==> src/rtl/mse_seq_ctrl.sv <==
// Sequencing controller for a 4-lane MSE datapath: feeds word pairs, tracks latency, accumulates a pixel total.
// Optional build macro MSE_SEQ_CTRL_SAT_EN: saturating accumulator with overflow reported on err.
module mse_seq_ctrl #(
  parameter int DATA_WIDTH     = 16,
  parameter int WORD_WIDTH     = DATA_WIDTH * 4,
  parameter int DATA_WIDTH_SUM = 32,
  parameter int ACC_WIDTH      = 48,
  parameter int CNT_WIDTH      = 8,
  parameter int DP_LATENCY     = 2
) (
  input  logic                      clk,
  input  logic                      rst,
  input  logic                      start,
  input  logic [CNT_WIDTH-1:0]      num_words,
  input  logic                      in_valid,
  output logic                      in_ready,
  input  logic [WORD_WIDTH-1:0]     in_vctr_1,
  input  logic [WORD_WIDTH-1:0]     in_vctr_2,
  output logic [WORD_WIDTH-1:0]     dp_vctr_1,
  output logic [WORD_WIDTH-1:0]     dp_vctr_2,
  input  logic [DATA_WIDTH_SUM-1:0] dp_sum,
  output logic [ACC_WIDTH-1:0]      acc_out,
  output logic                      acc_valid,
  output logic                      busy,
  output logic                      err
);

  typedef enum logic [1:0] {
    S_IDLE  = 2'd0,
    S_RUN   = 2'd1,
    S_DRAIN = 2'd2,
    S_DONE  = 2'd3
  } state_t;

  localparam logic [CNT_WIDTH-1:0] CNT_ONE = CNT_WIDTH'(1);

  state_t                r_state;
  logic [CNT_WIDTH-1:0]  r_num;
  logic [CNT_WIDTH-1:0]  r_cnt;
  // Stage 0 is aligned with dp_vctr_*; stage DP_LATENCY is aligned with dp_sum.
  logic [DP_LATENCY:0]   r_tok;
  logic [DP_LATENCY:0]   r_last;
  logic [ACC_WIDTH-1:0]  r_acc;
  logic [ACC_WIDTH-1:0]  r_acc_out;
  logic [WORD_WIDTH-1:0] r_v1;
  logic [WORD_WIDTH-1:0] r_v2;
  logic                  r_in_ready;
  logic                  r_acc_valid;
  logic                  r_busy;
  logic                  r_err;

  logic                  w_xfer;
  logic                  w_is_last;
  logic                  w_tok_out;
  logic                  w_last_out;
  logic [ACC_WIDTH-1:0]  w_acc_next;
  logic                  w_ovf_err;

  assign w_xfer     = in_valid & r_in_ready;
  assign w_is_last  = (r_cnt == (r_num - CNT_ONE));
  assign w_tok_out  = r_tok[DP_LATENCY];
  assign w_last_out = r_tok[DP_LATENCY] & r_last[DP_LATENCY];

`ifdef MSE_SEQ_CTRL_SAT_EN
  logic [ACC_WIDTH:0] w_sum_ext;
  assign w_sum_ext  = {1'b0, r_acc} + {{(ACC_WIDTH + 1 - DATA_WIDTH_SUM){1'b0}}, dp_sum};
  assign w_ovf_err  = w_sum_ext[ACC_WIDTH];
  assign w_acc_next = w_sum_ext[ACC_WIDTH] ? {ACC_WIDTH{1'b1}} : w_sum_ext[ACC_WIDTH-1:0];
`else
  assign w_acc_next = r_acc + {{(ACC_WIDTH - DATA_WIDTH_SUM){1'b0}}, dp_sum};
  assign w_ovf_err  = 1'b0;
`endif

  // Control FSM, token pipeline, accumulator and all registered outputs.
  always_ff @(posedge clk or posedge rst) begin
    if (rst) begin
      r_state     <= S_IDLE;
      r_num       <= '0;
      r_cnt       <= '0;
      r_tok       <= '0;
      r_last      <= '0;
      r_acc       <= '0;
      r_acc_out   <= '0;
      r_v1        <= '0;
      r_v2        <= '0;
      r_in_ready  <= 1'b0;
      r_acc_valid <= 1'b0;
      r_busy      <= 1'b0;
      r_err       <= 1'b0;
    end else begin
      r_acc_valid <= 1'b0;
      r_tok       <= {r_tok[DP_LATENCY-1:0], w_xfer};
      r_last      <= {r_last[DP_LATENCY-1:0], w_xfer & w_is_last};

      if (w_xfer) begin
        r_v1  <= in_vctr_1;
        r_v2  <= in_vctr_2;
        r_cnt <= r_cnt + CNT_ONE;
      end

      if (w_tok_out) begin
        r_acc <= w_acc_next;
        if (w_ovf_err) begin
          r_err <= 1'b1;
        end
      end

      case (r_state)
        S_IDLE: begin
          if (start) begin
            if (num_words != '0) begin
              r_state    <= S_RUN;
              r_num      <= num_words;
              r_cnt      <= '0;
              r_acc      <= '0;
              r_in_ready <= 1'b1;
              r_busy     <= 1'b1;
            end else begin
              r_err <= 1'b1;
            end
          end
        end
        S_RUN: begin
          if (start) begin
            r_err <= 1'b1;
          end
          if (w_xfer && w_is_last) begin
            r_state    <= S_DRAIN;
            r_in_ready <= 1'b0;
          end
        end
        S_DRAIN: begin
          if (start) begin
            r_err <= 1'b1;
          end
          if (w_last_out) begin
            r_state     <= S_DONE;
            r_acc_out   <= w_acc_next;
            r_acc_valid <= 1'b1;
          end
        end
        S_DONE: begin
          if (start) begin
            r_err <= 1'b1;
          end
          r_state <= S_IDLE;
          r_busy  <= 1'b0;
        end
        default: begin
          r_state    <= S_IDLE;
          r_in_ready <= 1'b0;
          r_busy     <= 1'b0;
        end
      endcase
    end
  end

  assign in_ready  = r_in_ready;
  assign dp_vctr_1 = r_v1;
  assign dp_vctr_2 = r_v2;
  assign acc_out   = r_acc_out;
  assign acc_valid = r_acc_valid;
  assign busy      = r_busy;
  assign err       = r_err;

endmodule

==> config.mk <==
export PLATFORM = asap7
export DESIGN_NAME = mse_seq_ctrl
export DESIGN_NICKNAME = d
export VERILOG_FILES = /design/src/rtl/mse_seq_ctrl.sv
export SDC_FILE = /design/constraint.sdc
export NUM_CORES = 1
export LEC_CHECK = 0
export BUFFER_PORTS_ARGS = -buffer_cell BUFx2_ASAP7_75t_R
export CAP_MARGIN = 5
export CELL_PAD_IN_SITES_DETAIL_PLACEMENT = 0
export CELL_PAD_IN_SITES_GLOBAL_PLACEMENT = 1
export CORE_ASPECT_RATIO = 0.8
export CORE_MARGIN = 0.5
export CORE_UTILIZATION = 44
export CORNER = WC
export DETAILED_ROUTE_END_ITERATION = 10
export PLACE_DENSITY_LB_ADDON = 0.15
export SYNTH_ARGS = -nofsm -noshare
export SYNTH_HDL_FRONTEND = slang
export SYNTH_SLANG_ARGS = --single-unit
export TNS_END_PERCENT = 10
==> constraint.sdc <==
# times in ps, capacitances in fF
create_clock -name clk -period 1810 [get_ports clk]
set_clock_uncertainty 5 [all_clocks]
set_input_delay 181 -clock clk [delete_from_list [all_inputs] [get_ports clk]]
set_output_delay 181 -clock clk [all_outputs]
set_load 5 [all_outputs]
==> impl_metrics.sql <==
INSERT INTO impl_metrics (metric_group, metric, value, unit) VALUES
('pwr', 'vdd_ir_drop_max', '0.000902', 'V'),
('setup_path', 'arrival_time_of_the_worst_setup_path', '819', 'ps'),
('detailed_routing', 'first_iter_violations', '456', ''),
('placed_design', 'place.detailed.hpwl', '3510', 'um'),
('timing', 'finalHoldViolCount', '0', ''),
('timing', 'unrepaired_setup_endpoints_after_global_routing', 'no', ''),
('detailed_routing', 'drt_pass1_iterations', '4', ''),
('setup_path', 'critPathLaunchType', 'flip-flop', ''),
('timing', 'max_freq', '1360', 'MHz'),
('detailed_routing', 'route.antenna.remaining_nets', '0', ''),
('layout', 'post-route-util', '53.3', '%'),
('floorplanning', 'die_area', '523', 'um2'),
('setup_path', 'criticalPathCategory', 'flip-flop to flip-flop', ''),
('synthesis', 'synth_cells', '1526', ''),
('pwr', 'p_int', '418', 'uW'),
('layout', 'layout.cells.most_common', 'BUFx2', ''),
('timing', 'worst_pin_slew', '284', 'ps'),
('clock_network', 'clkLatencyLatePin', '124', 'ps'),
('floorplanning', 'num_io_pins', '352', ''),
('timing', 'post_route_clock_period_utilization', '40.7', '%'),
('clock_network', 'cts_tree', 'done', ''),
('global_routing', 'globalRoute.totalOverflow', '0', ''),
('placed_design', 'post_dp_cell_area', '247', 'um2'),
('layout', 'num-fill-cells', '2581', ''),
('timing', 'finalSetupViolations', '0', ''),
('pwr', 'netSwitchingFraction', '40.3', '%'),
('pwr', 'power_leakage', '2.48', 'uW'),
('floorplanning', 'chipWidth', '25.5', 'um'),
('pwr', 'combinationalPowerShare', '56.5', '%'),
('global_routing', 'grt_max_degree', '102', ''),
('synthesis', 'ys_seq_area_share', '45.4', '%'),
('detailed_routing', 'routed_via_density', '7.03', ''),
('layout', 'layout_cell_share_with_drive_strength_beyond_1', '39.4', '%'),
('detailed_routing', 'dr_total_vias', '15700', ''),
('detailed_routing', 'wl_m3', '2180', 'um'),
('outcome', 'run_status', 'finished clean', ''),
('timing', 'finalWorstPathRequiredPeriod', '737', 'ps'),
('synthesis', 'ys.flop_type', 'DFFASRHQNx1', ''),
('clock_network', 'clock-sinks', '252', ''),
('clock_network', 'clk_transition_reported_paths', '23', 'ps'),
('synthesis', 'netlist-cell-type-count', '41', ''),
('clock_network', 'ctsLongestPathBuffers', '3', ''),
('setup_path', 'worst-endpoint-required', '1893', 'ps'),
('layout', 'n_antenna_cell', '0', ''),
('synthesis', 'yosys_warnings', '1', ''),
('global_routing', 'grt_pass1_vias', '13900', ''),
('placed_design', 'place.gp.congestion', '0.564', ''),
('layout', 'layout.cells.most_common_list', 'BUFx2, INVx1, DFFASRHQNx1, TIEHIx1, AO21x1', ''),
('detailed_routing', 'route.final.wire_length', '4880', 'um'),
('clock_network', 'total_cts_buffers', '16', ''),
('layout', 'syn2layout_area_growth', '20.2', '%'),
('setup_path', 'endpoint_kind', 'flip-flop', ''),
('clock_network', 'holdBufCountCts', '0', ''),
('floorplanning', 'core_region', '474', 'um2'),
('global_routing', 'grt.m2_usage', '28.6', '%'),
('floorplanning', 'placement_rows', '72', ''),
('detailed_routing', 'm4WireLength', '510', 'um'),
('layout', 'final_design_area_no_fill', '253', 'um2'),
('clock_network', 'h-tree-depth', '1', ''),
('timing', 'maxSlewHeadroom', '11.3', '%'),
('layout', 'layout.nets', '2251', ''),
('detailed_routing', 'wire_per_inst', '2.19', 'um'),
('synthesis', 'asyncSetResetFlopFracSynth', '100', '%'),
('clock_network', 'cts.root.buffer_cell', 'BUFx8', ''),
('global_routing', 'global_route.usage.m4', '2.80', '%'),
('pwr', 'clockPowerShare', '13.7', '%'),
('synthesis', 'synth.cell_area', '211', 'um2'),
('detailed_routing', 'route.detailed.drc', '0', ''),
('floorplanning', 'die_height', '20.6', 'um'),
('pwr', 'design_power_total', '705', 'uW'),
('hold_path', 'min_path_type', 'flip-flop to flip-flop', '');
-- final cells by class --
cell class              instances  area (um2)  share of cell area, %
flip-flops and latches        252        95.5                   37.8
multi-input cells             930        97.5                   38.5
inverters                     265        11.7                   4.63
clock buffers                  23        5.55                   2.20
clock inverters                 5       0.656                  0.259
repair buffers                361        26.8                   10.6
tie cells                     252        11.0                   4.36
well taps                     144        4.20                   1.66
-- per-layer routing --
metal	up-vias	part of all wire (%)
M6	0	0
M3	968	45
M1	5822	-
M5	0	4.3
M2	8649	41
M7	-	0
M4	250	10
-- registers in the layout, summed over array words and instances (netlist names), 2 cells and up --
signal,count
r_num,8
r_last,3
r_tok,3
acc_out,48
r_cnt,8
dp_vctr_2,64
r_acc,48
r_state,2
dp_vctr_1,64
-- final timing paths --
check / slack, ps / cells after the start / from / end
min in group asynchronous: 99 / 2 / rst / dp_vctr_2[13]
max in group asynchronous: 1324 / 4 / rst / r_acc[9]
setup reg to reg: 1073 / 13 / r_acc[0] / r_acc[46]
hold / removal: 63 / 1 / r_tok[1] / r_tok[2]
setup / recovery: 1073 / 13 / r_acc[0] / r_acc[46]
hold reg to reg: 63 / 1 / r_tok[1] / r_tok[2]
-- power by group through the flow --
stage / clock [uW] / sequential, uW / combinational, uW
6_report: 96.9 / 210 / 398
5_1_grt: 102 / 213 / 415
4_1_cts: 98.4 / 210 / 398
3_5_place_dp: 0 / 213 / 397
3_3_place_gp: 0 / 212 / 395
2_1_floorplan: 0 / 209 / 337
-- kinds of logic after synthesis --
family / Yosys count / share of synthesized area, %
simple gates: 337 / 14.5
compound gates: 488 / 23.9
xor+xnor: 90 / 6.91
flops: 252 / 45.4
buf+inv: 343 / 8.28
fa+ha+maj: 15 / 0.970
other cells: 1 / 0.0208
-- per-stage QoR --
| step | instances | hold slack [ps] | setup WS (ps) |
|---|---|---|---|
| global route | 2232 | 64.6 | 1051 |
| CTS | 2232 | 62.6 | 1074 |
| finish | 2232 | 62.7 | 1073 |
| global placement | 2204 | 62.6 | 1000 |
| floorplan | 1777 | 62.2 | 400 |
| detailed placement | 2204 | 63.0 | 992 |
-- synth_stat cells, types with 2 or more instances --
master       count  area share [%]
OAI21x1         16            0.89
OA21x2         172             8.3
NOR2x1          44             1.8
OR4x1           11            0.53
AO221x1         11            0.76
BUFx2           76             2.6
MAJx2           14            0.87
NOR3x1           2            0.15
DFFASRHQNx1    252              45
AND4x1          13            0.63
OR5x1            4            0.22
AOI211x1         7            0.58
OR2x2           22            0.91
OA211x2         18             1.0
AOI21x1         15            0.83
AND3x1          55             2.3
XNOR2x1          7            0.58
OR3x1           33             1.4
NAND2x1         44             1.8
AO21x1         221             9.2
XOR2x2          21             1.6
AO22x1           6            0.37
NAND3x1          4            0.30
INVx1          264             5.5
AO32x1           4            0.22
XNOR2x2         62             4.7
OA31x2           4            0.42
OA22x2           2            0.14
AND2x4           2            0.14
AND2x2         102             4.2
AO31x2           7            0.78
BUFx6f           2            0.14
-- worst max-delay path: stages (launching register included) --
cell and delay, ps:
DFFASRHQNx1 104, INVx1 26, AND2x2 38, FAx1 44, INVx1 27, MAJx2 47, MAJx2 53, AO221x1 63
AO221x1 55, OA31x2 46, AO21x1 75, AND4x1 46, XNOR2x2 44, AND2x4 27
Power figures use the tool's default switching activity.
